===== src/rtl/led_matrix_pkg.sv =====
// Shared geometry and scan state encoding for the 5x7 LED matrix scanner.
package led_matrix_pkg;

  localparam int NUM_COLS = 5;
  localparam int NUM_ROWS = 7;
  localparam int FRAME_W  = NUM_COLS * NUM_ROWS;
  localparam int COL_W    = 3;
  localparam int TIMER_W  = 16;

  typedef enum logic [1:0] {
    ST_IDLE  = 2'd0,
    ST_BLANK = 2'd1,
    ST_SHOW  = 2'd2
  } scan_state_t;

endpackage


===== src/rtl/led_matrix_scan_ctrl_scan_timer.sv =====
// Down-counter timing the blank and dwell intervals; done is high once the
// loaded count has run out, so a load of N-1 yields a phase of N cycles.
module scan_timer #(
  parameter int W = 16
) (
  input  logic         clk,
  input  logic         reset,
  input  logic         clear,
  input  logic         load,
  input  logic [W-1:0] load_value,
  output logic         done
);

  logic [W-1:0] count;

  // Count down to zero and hold there; a load restarts the interval.
  always_ff @(posedge clk) begin
    if (reset || clear) begin
      count <= '0;
    end else if (load) begin
      count <= load_value;
    end else if (count != '0) begin
      count <= count - W'(1);
    end
  end

  assign done = (count == '0);

endmodule


===== src/rtl/led_matrix_scan_ctrl.sv =====
// Column scanner for a 5x7 LED matrix with a double-buffered frame store
// that only swaps at the frame boundary, so the display never tears.
module led_matrix_scan_ctrl
  import led_matrix_pkg::*;
#(
  parameter int DWELL_CYCLES   = 10000,
  parameter int BLANK_CYCLES   = 16,
  parameter int COL_ACTIVE_LOW = 1
) (
  input  logic               clk,
  input  logic               reset,
  input  logic               enable,
  input  logic [FRAME_W-1:0] frame_data,
  input  logic               frame_valid,
  output logic               frame_ready,
  output logic [FRAME_W-1:0] rows_values,
  output logic [COL_W-1:0]   bin_number,
  output logic [NUM_COLS-1:0] col_enable,
  output logic               frame_start
);

  localparam logic [TIMER_W-1:0]  DWELL_LOAD = TIMER_W'(DWELL_CYCLES - 1);
  localparam logic [TIMER_W-1:0]  BLANK_LOAD = TIMER_W'(BLANK_CYCLES - 1);
  localparam logic [NUM_COLS-1:0] COL_OFF    = (COL_ACTIVE_LOW != 0) ? '1 : '0;
  localparam logic [COL_W-1:0]    LAST_COL   = COL_W'(NUM_COLS - 1);

  scan_state_t state, state_next;
  logic [COL_W-1:0]    bin_next;
  logic [NUM_COLS-1:0] col_next;
  logic [NUM_COLS-1:0] col_onehot;
  logic [NUM_COLS-1:0] col_lit;
  logic                start_next;
  logic                timer_load;
  logic [TIMER_W-1:0]  timer_value;
  logic                timer_done;
  logic                boundary;

  logic [FRAME_W-1:0]  pending;
  logic                pending_full;
  logic                pending_full_next;
  logic                accept;
  logic                load_rows;

  assign col_onehot = NUM_COLS'(1) << bin_number;
  assign col_lit    = (COL_ACTIVE_LOW != 0) ? ~col_onehot : col_onehot;

  scan_timer #(.W(TIMER_W)) u_timer (
    .clk        (clk),
    .reset      (reset),
    .clear      (~enable),
    .load       (timer_load),
    .load_value (timer_value),
    .done       (timer_done)
  );

  // Next-state and next-output decode; disabling drops straight to IDLE.
  always_comb begin
    state_next  = state;
    bin_next    = bin_number;
    col_next    = col_enable;
    start_next  = 1'b0;
    timer_load  = 1'b0;
    timer_value = '0;
    boundary    = 1'b0;
    if (!enable) begin
      state_next = ST_IDLE;
      bin_next   = '0;
      col_next   = COL_OFF;
    end else begin
      case (state)
        ST_IDLE: begin
          state_next  = ST_BLANK;
          bin_next    = '0;
          col_next    = COL_OFF;
          start_next  = 1'b1;
          timer_load  = 1'b1;
          timer_value = BLANK_LOAD;
        end
        ST_BLANK: begin
          if (timer_done) begin
            state_next  = ST_SHOW;
            col_next    = col_lit;
            timer_load  = 1'b1;
            timer_value = DWELL_LOAD;
          end
        end
        ST_SHOW: begin
          if (timer_done) begin
            state_next  = ST_BLANK;
            col_next    = COL_OFF;
            timer_load  = 1'b1;
            timer_value = BLANK_LOAD;
            if (bin_number == LAST_COL) begin
              bin_next   = '0;
              boundary   = 1'b1;
              start_next = 1'b1;
            end else begin
              bin_next = bin_number + COL_W'(1);
            end
          end
        end
        default: begin
          state_next = ST_IDLE;
          bin_next   = '0;
          col_next   = COL_OFF;
        end
      endcase
    end
  end

  // Scan state and column outputs are all registered.
  always_ff @(posedge clk) begin
    if (reset) begin
      state       <= ST_IDLE;
      bin_number  <= '0;
      col_enable  <= COL_OFF;
      frame_start <= 1'b0;
    end else begin
      state       <= state_next;
      bin_number  <= bin_next;
      col_enable  <= col_next;
      frame_start <= start_next;
    end
  end

  // At a boundary the pending frame moves to the display, which empties the
  // slot before any same-cycle accept; ready mirrors the next fill state.
  assign accept            = frame_valid && frame_ready;
  assign load_rows         = boundary && pending_full;
  assign pending_full_next = accept || (pending_full && !load_rows);

  // Pending/display buffers keep running regardless of enable.
  always_ff @(posedge clk) begin
    if (reset) begin
      pending      <= '0;
      pending_full <= 1'b0;
      rows_values  <= '0;
      frame_ready  <= 1'b1;
    end else begin
      if (load_rows) begin
        rows_values <= pending;
      end
      if (accept) begin
        pending <= frame_data;
      end
      pending_full <= pending_full_next;
      frame_ready  <= !pending_full_next;
    end
  end

endmodule

===== config.mk =====
export PLATFORM = ihp-sg13g2
export DESIGN_NAME = led_matrix_scan_ctrl
export DESIGN_NICKNAME = d
export VERILOG_FILES = /design/src/rtl/led_matrix_pkg.sv /design/src/rtl/led_matrix_scan_ctrl_scan_timer.sv /design/src/rtl/led_matrix_scan_ctrl.sv
export SDC_FILE = /design/constraint.sdc
export NUM_CORES = 1
export LEC_CHECK = 0
export BUFFER_PORTS_ARGS = -buffer_cell sg13g2_buf_1
export CAP_MARGIN = 20
export CORE_MARGIN = 22
export CORE_UTILIZATION = 40
export CTS_CLUSTER_SIZE = 6
export DETAILED_ROUTE_END_ITERATION = 10
export SYNTH_ARGS = -nofsm -noshare
export SYNTH_HDL_FRONTEND = slang
export SYNTH_SLANG_ARGS = --single-unit

===== constraint.sdc =====
create_clock -name clk -period 1.4 [get_ports clk]
set_input_delay 0.14 -clock clk [delete_from_list [all_inputs] [get_ports clk]]
set_output_delay 0.14 -clock clk [all_outputs]
set_load 0.05 [all_outputs]

=== Yosys cells after proc, flatten, opt, wreduce, memory -nomap -nowiden ===
Index checks and enable logic that the tools add are counted.

* Register bits after elaboration: 99
* Output and inout port bits: 45

* Add/sub/neg operators: 2
* Equal/unequal tests: 5
* Shift operators: 1
* Multiplexer cells: 23
* Bitwise gates (word level): 3
* Reductions and logical operators: 15

{| class="wikitable"
|+ Operator list
! operator !! count
|-
| one-hot mux 14 bit (3 select lines) || 1
|-
| two-way mux 16 bit || 2
|-
| two-way mux 14 bit || 2
|-
| logical NOT 16 bit || 1
|-
| nonzero test 16 bit || 1
|-
| subtractor 16 x 1 -> 16 bit, second input constant || 1
|-
| two-way mux 5 bit || 2
|-
| one-hot mux 5 bit (2 select lines) || 1
|-
| two-way mux 1 bit || 6
|-
| two-way mux 3 bit || 2
|-
| one-hot mux 2 bit (3 select lines) || 1
|-
| one-hot mux 3 bit (2 select lines) || 1
|-
| inverter 5 bit || 1
|-
| left shift 1 x 3 -> 5 bit, first input constant || 1
|-
| two-way mux 2 bit || 2
|-
| two-way mux 4 bit || 1
|-
| != test 2 bit, second input constant || 2
|-
| one-hot mux 1 bit (2 select lines) || 2
|-
| AND reduction 2 bit || 2
|-
| OR reduction 2 bit || 2
|-
| adder 3 x 1 -> 3 bit, second input constant || 1
|-
| equality test 3 bit, second input constant || 1
|-
| logical AND 1 bit || 3
|-
| equality test 2 x 1 -> 1 bit, second input constant || 1
|-
| other kinds (6) || 9
|}

=== Depth between registers and ports, before layout ===
Gate-level depths: netlist (run 1).

* Word-level depth: 10
* Gate-level depth with buffers: 8
* Depth with buffers taken out: 5

=== Hierarchy ===
A second synthesis (run 1) with hierarchy kept.

* Cells, all modules: 498
* Area, all modules: 8672.7 um2

{| class="wikitable"
|+ By module, submodules not included
! module !! times used !! cells an instance !! area an instance (um2)
|-
| led_matrix_scan_ctrl || 1 || 390 || 6983.6
|-
| scan_timer || 1 || 108 || 1689.2
|}

=== Least setup slack after synthesis (run 1) ===
Ideal clock, no wire load.

* Kind: register -> register
* Start point: register u_timer.count[0]
* End point: register bin_number[1]
* Setup time: 0.125 ns
* Arrival time: 1.100 ns
* Required time: 1.275 ns
* Path slack: 0.175 ns
* Stages on the path, launching flop included: 8
* Buffers on the path: 2
* Period minus slack after synthesis: 1.225 ns
* Path through: dfrbpq_1 -> or4_1 -> buf_4 -> nor4_2 -> buf_8 -> a21oi_1 -> o21ai_1 -> a21oi_1

* Word-level cells in the longest chain between the ends: 3

{| class="wikitable"
|+ Ends and longest elaborated chain
! what !! line !! RTL
|-
| from (decl) || led_matrix_scan_ctrl_scan_timer.sv:14 || <nowiki>logic [W-1:0] count;</nowiki>
|-
| from (signal assigned) || led_matrix_scan_ctrl_scan_timer.sv:21 || <nowiki>count <= load_value;</nowiki>
|-
| from (signal assigned) || led_matrix_scan_ctrl_scan_timer.sv:23 || <nowiki>count <= count - W'(1);</nowiki>
|-
| logical NOT 16 bit || led_matrix_scan_ctrl_scan_timer.sv:27 || <nowiki>assign done = (count == '0);</nowiki>
|-
| != test 2 bit (no source line) || - ||
|-
| AND reduction 2 bit (no source line) || - ||
|-
| to (signal assigned) || led_matrix_scan_ctrl.sv:120 || <nowiki>bin_number <= bin_next;</nowiki>
|-
| to (decl) || led_matrix_scan_ctrl.sv:17 || <nowiki>output logic [COL_W-1:0] bin_number,</nowiki>
|}

No other way between the ends.
A chain may end at the register's enable or synchronous reset.

=== Final worst setup path (run 1) ===
* Start point: register u_timer.count[4]
* End point: register rows_values[25]

* Word-level cells in the longest chain between the ends: 5

{| class="wikitable"
|+ Ends and longest elaborated chain
! what !! line !! RTL
|-
| logical NOT 16 bit || led_matrix_scan_ctrl_scan_timer.sv:27 ||
|-
| two-way mux 1 bit || led_matrix_scan_ctrl.sv:88 || <nowiki>if (timer_done) begin</nowiki>
|-
| two-way mux 1 bit || led_matrix_scan_ctrl.sv:70 || <nowiki>case (state)</nowiki>
|-
| two-way mux 1 bit || led_matrix_scan_ctrl.sv:65 || <nowiki>if (!enable) begin</nowiki>
|-
| logical AND 1 bit || led_matrix_scan_ctrl.sv:129 || <nowiki>assign load_rows = boundary && pending_full;</nowiki>
|-
| to (signal assigned) || led_matrix_scan_ctrl.sv:141 || <nowiki>rows_values <= pending;</nowiki>
|-
| to (decl) || led_matrix_scan_ctrl.sv:16 || <nowiki>output logic [FRAME_W-1:0] rows_values,</nowiki>
|}

No other way between the ends.

==> results.yml, run 1 <==
clock_tree:
  path_clk_slew_ns: 0.03
  clkLatencyLatePin_ns: 0.30
  clockBufferDepth: 2
  cts_root_buffer: "buf_8"
  cts_tree: "done"
  cts_made_buffers: 17
  htree_levels: 4
  cts.sinks: 99
worst_hold_path:
  hold_end: "pending[17]$_SDFFE_PP0P_"
  min_path_type: "in2reg"
  holdPathStages: 3
  min_from: "frame_data[17]"
critical_path:
  worstPathMaxFanout: 8
  worstPathArrival_ns: 1.49
  reg2reg_depth: 7
  start_kind: "register"
  required_ns: 1.56
  reg2reg_to: "rows_values[25]$_SDFFE_PP0P_"
  crit_type: "reg2reg"
  critPathCaptureType: "register"
  reg2reg_from: "u_timer.count[4]$_SDFFE_PP0P_"
  worst-r2r-setup-slack_ns: 0.07
timing:
  tns_ns: 0
  slew_viol_final: 0
  setup_viol: 0
  finalCritPeriodShare: 0.9493
  worst_pin_slew_ns: 0.3308
  hold_viol: 0
  slew_headroom: 0.8681
  post-route-min-period_ns: 1.329
  drv_fanout: 1
  fmaxAchievable_ghz: 0.7524
  fin_worst_skew_ns: 0.006642
  rsz0062_at_grt: "no"
status:
  violations: "max-fanout violations"
  status: "finished, violations left"
cells_and_area:
  nNetsFinal: 737
  final_common_cell: "nand2_1"
  layout_common_cells: "nand2_1, buf_1, tiehi, dfrbpq_1, a21oi_1"
  final_area_um2: 10510
  syn_to_final_growth_pct: 28.81
  final_util: 0.5273
  diodes: 0
  layout-drive-gt1-share: 0.05360
detailed_routing:
  antenna_left: 0
  dr.pass1.iters: 4
  wl_per_cell_um: 21.11
  num_vias: 3684
  drt-vias-per-instance: 5.196
  routed_wl_um: 14970
  drc_errors: 0
  drtIter0Drc: 145
logic_synthesis:
  netlist.top_cell.by_area: "dfrbpq_1"
  synth_area_um2: 8161
  synth_cell_type_count: 35
  yosys_warnings: 1
  ys_seq_area_frac: 0.5943
  synth_top_area_share: 0.5943
  avgSynthCellArea_um2: 17.36
  postSynthRegisterBits: 99
  synth_cells: 470
  yosys-top-cells-area: "dfrbpq_1, nand2_1, a21oi_1"
power:
  p_seq_frac: 0.576
  p_leak_nw: 634.8
  switching_share: 0.1556
  ir_drop_mv: 10.32
  p_int_mw: 5.750
  power.switching_mw: 1.060
  power_mw: 6.811
  pwr-share-comb: 0.045
  power_frac_clock: 0.378
  power_density_nw_per_um2: 647.9
die:
  n_tap_cell: 0
  die_h_um: 186.8
  dieWidth_um: 186.8
  io_pins: 84
  core_area_um2: 19940
  start_util: 0.4093
  dieArea_um2: 34910
  fp-row-count: 37
run:
  cap_violations: 0
placement:
  dp_hpwl_um: 12090
  dpl_cell_area_um2: 9555
  gp_congestion: 0.4963
  numPortBuffers: 83
global_routing:
  grtUsageTotal: 0.06023
  grt_max_degree: 17
  grt_pass1_vias: 3909
  antenna_found_initial: 0
  grt-ovfl-total: 0
  grt_pass1_wl_um: 24040
-- worst max path at each step --
| stage | cells after the start | start | slack [ns] | to |
|---|---|---|---|---|
| after floorplan | 7 | u_timer.count[0]$_SDFFE_PP0P_ | 0.18 | bin_number[1]$_SDFFE_PP0P_ |
| after global placement | 7 | u_timer.count[1]$_SDFFE_PP0P_ | 0.11 | col_enable[1]$_SDFFE_PP1P_ |
| after detailed placement | 7 | u_timer.count[8]$_SDFFE_PP0P_ | 0.07 | rows_values[22]$_SDFFE_PP0P_ |
| after CTS | 7 | u_timer.count[8]$_SDFFE_PP0P_ | 0.06 | rows_values[33]$_SDFFE_PP0P_ |
| after global routing | 7 | u_timer.count[15]$_SDFFE_PP0P_ | 0.003 | rows_values[25]$_SDFFE_PP0P_ |
| final | 7 | u_timer.count[4]$_SDFFE_PP0P_ | 0.07 | rows_values[25]$_SDFFE_PP0P_ |
-- flip-flops by register name (all words and copies together) (netlist names) --
signal         count
bin_number         3
col_enable         5
frame_ready        1
frame_start        1
pending           35
pending_full       1
rows_values       35
state              2
u_timer.count     16
-- area by class of cell --
cell class / instances / area (um2)
tie cells: 99 / 718.5
repair buffers: 140 / 1145
multi-input cells: 336 / 2950
inverters: 5 / 27.22
fillers: 1146 / 9426
flip-flops and latches: 99 / 4852
clock buffers: 17 / 749.3
clock inverters: 13 / 70.76
-- worst max-delay path, cell delays in order (launching register included) --
cell and delay [ns]:
dfrbpq_1 0.22, or4_1 0.26, nor3_2 0.15, and4_1 0.20, buf_8 0.10, buf_2 0.12
nand2_1 0.08, a21oi_1 0.08
-- power by group through the flow --
stage          logic [mW]  registers [mW]  clock network [mW]
2_1_floorplan       0.194            3.96                   0
6_report            0.308            3.93                2.58
4_1_cts             0.305            3.93                2.63
3_5_place_dp        0.292            3.96                   0
3_3_place_gp        0.287            3.96                   0
5_1_grt             0.349            3.93                2.74
-- cells in the mapped netlist, drive strengths merged --
cell,count
a21o,3
xnor2,3
nand3,3
o21ai,17
nand4,6
inv,5
and3,1
nor2,14
nand2b,6
or3,2
dfrbpq,99
a221oi,2
mux2,1
a21oi,88
nand2,156
or4,4
and2,4
buf,29
a22oi,2
and4,3
tiehi,1
nor3,8
nand3b,1
nor2b,3
nor4,5
xor2,4
-- metrics by stage --
stage | worst slack (ns) | hold WS [ns] | std cells
finish | 0.07098 | 0.01900 | 709
global route | 0.002615 | 0.007202 | 709
CTS | 0.06052 | 0.001276 | 708
detailed placement | 0.06648 | 0.2859 | 671
global placement | 0.1085 | 0.2808 | 671
floorplan | 0.1751 | 0.2456 | 568
-- cells by family after synthesis --
group | share of synthesized area
DFF | 0.5943
AOI/OAI and AO/OA | 0.1276
other | 0.0008893
and+or+nand+nor | 0.2190
xor gates and xnor gates | 0.01245
buffers and inverters | 0.04335
muxes | 0.002446
-- per-layer routing --
layer | up-vias | track usage | routed length [um]
Metal1 | 2028 | - | -
Metal5 | - | 0 | 0
Metal3 | 24 | 0.09601 | 6701
Metal2 | 1632 | 0.1512 | 8124
Metal4 | 0 | 0 | 141
-- what timing repair did --
action | 4_1_cts | 5_1_grt
hold buffers | 7 | 1
gates resized for setup | 0 | 2
setup buffers | 0 | 0
hold endpoints to repair | 7 | 1
endpoints found under the setup margin | 0 | 10
No activity file was read; power rests on OpenSTA's default activity.
==> run 2, diff against run 1 <==
==> constraint.sdc (replaced) <==
create_clock -name clk -period 1.46 [get_ports clk]
set_input_delay 0.146 -clock clk [delete_from_list [all_inputs] [get_ports clk]]
set_output_delay 0.146 -clock clk [all_outputs]
set_load 0.05 [all_outputs]
==> results.yml, run 2 (same netlist as run 1, synthesis figures left out) <==
status:
  status: "finished, violations left"
  violations: "max-fanout violations"
clock_tree:
  cts.sinks: 99
  cts_tree: "done"
  clkLatencyLatePin_ns: 0.30
  cts_made_buffers: 17
  cts_root_buffer: "buf_8"
  clockBufferDepth: 2
  htree_levels: 4
  path_clk_slew_ns: 0.03
placement:
  dp_hpwl_um: 12180
  numPortBuffers: 83
  gp_congestion: 0.4943
cells_and_area:
  multi_input_area_um2: 2952
  regArea_um2: 4850
  layout-drive-gt1-share: 0.05516
  fill_cells: 1146
  final_common_cell: "nand2_1"
  layout_common_cells: "nand2_1, buf_1, dfrbpq_1, tiehi, a21oi_1"
  top_regs: "pending: 35 flops, rows_values: 35 flops, u_timer.count: 16 flops"
  nNetsFinal: 735
  syn_to_final_growth_pct: 27.75
  diodes: 0
die:
  dieArea_um2: 34910
  start_util: 0.4093
  io_pins: 84
  dieWidth_um: 186.8
  die_h_um: 186.8
  core_area_um2: 19940
  n_tap_cell: 0
  fp-row-count: 37
critical_path:
  required_ns: 1.63
  start_kind: "register"
  crit_type: "reg2reg"
  worstPathMaxFanout: 8
  worstPathArrival_ns: 1.53
  critPathCaptureType: "register"
global_routing:
  grt_max_degree: 17
  grt_pass1_vias: 3878
  grtUsageTotal: 0.06155
  grt_pass1_wl_um: 24170
  grt-ovfl-total: 0
  antenna_found_initial: 0
detailed_routing:
  num_vias: 3658
  drtIter0Drc: 171
  wl_per_cell_um: 21.52
  drc_errors: 0
  antenna_left: 0
  dr.pass1.iters: 4
  routed_wl_um: 15210
  drt-vias-per-instance: 5.174
run:
  cap_violations: 0
power:
  p_leak_nw: 640.7
  power_density_nw_per_um2: 625.9
  ir_drop_mv: 32.77
  power_mw: 6.526
timing:
  worst_pin_slew_ns: 0.3136
  slew_viol_final: 0
  whs_ns: 0.02028
  hold_viol: 0
  post-route-min-period_ns: 1.362
  drv_fanout: 1
  rsz0062_at_grt: "no"
  fin_worst_skew_ns: 0.004697
  tns_ns: 0
  finalCritPeriodShare: 0.9328
  setup_viol: 0
  slew_headroom: 0.8749
  fmaxAchievable_ghz: 0.7343
worst_hold_path:
  min_path_type: "in2reg"
## run 2: cell type report
cell class,count,share of cell area
Inverter,5,0.002611
Sequential cell,99,0.4652
Timing Repair Buffer,138,0.1015
Tie cell,99,0.06892
Clock buffer,17,0.07188
Multi-Input combinational cell,336,0.2832
Clock inverter,13,0.006787
## run 2: critical path, cell delays in order, from the launching register on
cell	delay [ns]
dfrbpq_1	0.22
or4_2	0.28
nor3_2	0.15
and4_2	0.27
buf_2	0.15
nand2_1	0.08
a21oi_1	0.08
## run 2: timing repair
item,in CTS,in global routing
hold endpoints to repair,3,0
setup buffers,0,1
setup endpoints to repair,0,32
resized for setup,0,7
hold buffers,3,0
## run 2: worst paths after layout
check	start	end	slack, ns	depth (start not counted)
hold / removal	frame_data[15]	pending[15]$_SDFFE_PP0P_	0.02	3
setup reg to reg	u_timer.count[8]$_SDFFE_PP0P_	rows_values[2]$_SDFFE_PP0P_	0.1	6
hold reg to reg	rows_values[7]$_SDFFE_PP0P_	rows_values[7]$_SDFFE_PP0P_	0.29	2
setup / recovery	u_timer.count[8]$_SDFFE_PP0P_	rows_values[2]$_SDFFE_PP0P_	0.1	6
## run 2: metal layers
metal | wire length (um) | GRT usage | vias to the layer above
Metal1 | - | - | 2023
Metal2 | 8377 | 0.1584 | 1585
Metal3 | 6608 | 0.09510 | 50
Metal4 | 228 | 0 | 0
Metal5 | 0 | 0 | -
## run 2: report_power, final
part | internal (mW) | total (mW) | switching, mW
sequential | 3.74 | 3.77 | 0.0284
combinational | 0.101 | 0.284 | 0.183
clock | 1.67 | 2.48 | 0.811
## run 2: per-stage QoR
| stage | area (um2) | utilization | cells | setup slack (ns) |
|---|---|---|---|---|
| 3_3_place_gp | 9536 | 0.4783 | 673 | 0.07668 |
| 4_1_cts | 10410 | 0.5219 | 706 | 0.01164 |
| 2_1_floorplan | 8872 | - | 568 | 0.2351 |
| 5_1_grt | 10430 | 0.5229 | 707 | 0.005865 |
| 6_report | 10430 | 0.5229 | 707 | 0.09812 |
| 3_5_place_dp | 9536 | 0.4783 | 673 | 0.009504 |
==> run 3, diff against run 2 <==
--- a/config.mk
+++ b/config.mk
@@ -7,10 +7,13 @@
 export LEC_CHECK = 0
 export BUFFER_PORTS_ARGS = -buffer_cell sg13g2_buf_1
 export CAP_MARGIN = 20
+export CELL_PAD_IN_SITES_DETAIL_PLACEMENT = 2
+export CELL_PAD_IN_SITES_GLOBAL_PLACEMENT = 2
 export CORE_MARGIN = 22
-export CORE_UTILIZATION = 40
+export CORE_UTILIZATION = 37
 export CTS_CLUSTER_SIZE = 6
 export DETAILED_ROUTE_END_ITERATION = 10
+export PLACE_DENSITY_LB_ADDON = 0.1
 export SYNTH_ARGS = -nofsm -noshare
 export SYNTH_HDL_FRONTEND = slang
 export SYNTH_SLANG_ARGS = --single-unit
==> results.yml, run 3 (same netlist as run 1, synthesis figures left out) <==
cells_and_area:
  nNetsFinal: 752
  final_cells: 724
  final_util: 0.4888
  layout_common_cells: "nand2_1, buf_1, tiehi, dfrbpq_1, a21oi_1"
  syn_to_final_growth_pct: 30.97
  final_common_cell: "nand2_1"
  final_area_um2: 10690
  top_regs: "pending: 35 flops, rows_values: 35 flops, u_timer.count: 16 flops"
  diodes: 0
  layout-drive-gt1-share: 0.06354
detailed_routing:
  drtIter0Drc: 118
  routed-wl-metal4_um: 135
  wl_per_cell_um: 24.90
  drt-metal2-wl_um: 10750
  routed_wl_um: 18030
  drt-vias-per-instance: 5.108
  num_vias: 3698
  dr.pass1.iters: 4
  wl_metal3_um: 7138
  antenna_left: 0
  drc_errors: 0
timing:
  worst_pin_slew_ns: 0.2678
  finalCritPeriodShare: 0.9346
  slew_headroom: 0.8932
  hold_viol: 0
  post-route-min-period_ns: 1.364
  fmaxAchievable_ghz: 0.7329
  setup_ws_ns: 0.09553
  rsz0062_at_grt: "yes"
  tns_ns: 0
  fin_worst_skew_ns: 0.01059
  setup_viol: 0
  slew_viol_final: 0
  drv_fanout: 1
  whs_ns: 0.01784
status:
  violations: "max-fanout violations"
  status: "finished, violations left"
die:
  core_area_um2: 21870
  fp-row-count: 39
  die_h_um: 192.5
  start_util: 0.3732
  io_pins: 84
  dieWidth_um: 192.5
  n_tap_cell: 0
  dieArea_um2: 37060
critical_path:
  start_kind: "register"
  slowest_stage: "or4_2"
  crit_family: "simple AND/OR/NAND/NOR gates"
  crit_type: "reg2reg"
  critPathBufInv: 2
  max_stage_delay_ns: 0.27
  critPathCaptureType: "register"
  required_ns: 1.63
  worstPathArrival_ns: 1.53
  worstPathMaxFanout: 7
  worstPathCellList: "or4_2, nor3_2, and4_1, buf_8, buf_4, nand2_1, a21oi_1"
power:
  power_density_nw_per_um2: 616.6
  power_mw: 6.591
  p_leak_nw: 730.4
  ir_drop_mv: 9.692
clock_tree:
  cts.sinks: 99
  path_clk_slew_ns: 0.03
  htree_levels: 4
  clockBufferDepth: 2
  cts_root_buffer: "buf_8"
  cts_tree: "done"
  clkLatencyLatePin_ns: 0.31
  cts_made_buffers: 17
global_routing:
  grt-ovfl-total: 0
  grtUsageTotal: 0.06744
  grt_pass1_wl_um: 28300
  grt_pass1_vias: 4206
  antenna_found_initial: 0
  grt_max_degree: 17
worst_hold_path:
  min_path_type: "in2reg"
placement:
  dp.cells: 679
  dp_hpwl_um: 14060
  place_ws_ns: 0.04652
  gp_congestion: 0.5098
  dpl_cell_area_um2: 9625
  numPortBuffers: 83
run:
  cap_violations: 0
[run 3: worst register-to-register path, stage by stage (launching register included)]
cell	delay (ns)
dfrbpq_2	0.20
or4_2	0.27
nor3_2	0.16
and4_1	0.24
buf_8	0.10
buf_4	0.11
nand2_1	0.07
a21oi_1	0.08
[run 3: report_power, final]
part	internal, mW	switching [mW]	total [mW]
registers	3.74	0.0288	3.77
logic	0.116	0.200	0.317
clock network	1.67	0.840	2.51
total	5.52	1.07	6.59
[run 3: area by class of cell]
| cell class | count | area, um2 |
|---|---|---|
| Fill cell | 1430 | 11180 |
| Sequential cell | 99 | 4855 |
| Multi-Input combinational cell | 336 | 2956 |
| Timing Repair Buffer | 155 | 1312 |
| Clock buffer | 17 | 749.3 |
| Tie cell | 99 | 718.5 |
| Clock inverter | 13 | 70.76 |
| Inverter | 5 | 27.22 |
[run 3: path summary, 6_finish.rpt]
check	from	end	slack, ns	depth (start not counted)
worst max-delay path	u_timer.count[14]$_SDFFE_PP0P_	rows_values[4]$_SDFFE_PP0P_	0.1	7
worst min register to register	rows_values[10]$_SDFFE_PP0P_	rows_values[10]$_SDFFE_PP0P_	0.29	2
worst min-delay path	frame_data[18]	pending[18]$_SDFFE_PP0P_	0.02	3
worst max register to register	u_timer.count[14]$_SDFFE_PP0P_	rows_values[4]$_SDFFE_PP0P_	0.1	7
[run 3: what timing repair did]
| item | 4_1_cts | 5_1_grt |
|---|---|---|
| hold endpoints to repair | 7 | 3 |
| hold buffers | 7 | 3 |
| gates resized for setup | 0 | 10 |
| setup buffers | 0 | 5 |
| setup endpoints to repair | 0 | 28 |
[run 3: routing by layer]
metal / vias up / track usage / part of all wire
Metal5: - / 0 / 0
Metal4: 0 / 0 / 0.0075
Metal3: 21 / 0.09689 / 0.40
Metal2: 1616 / 0.1832 / 0.60
Metal1: 2061 / - / -
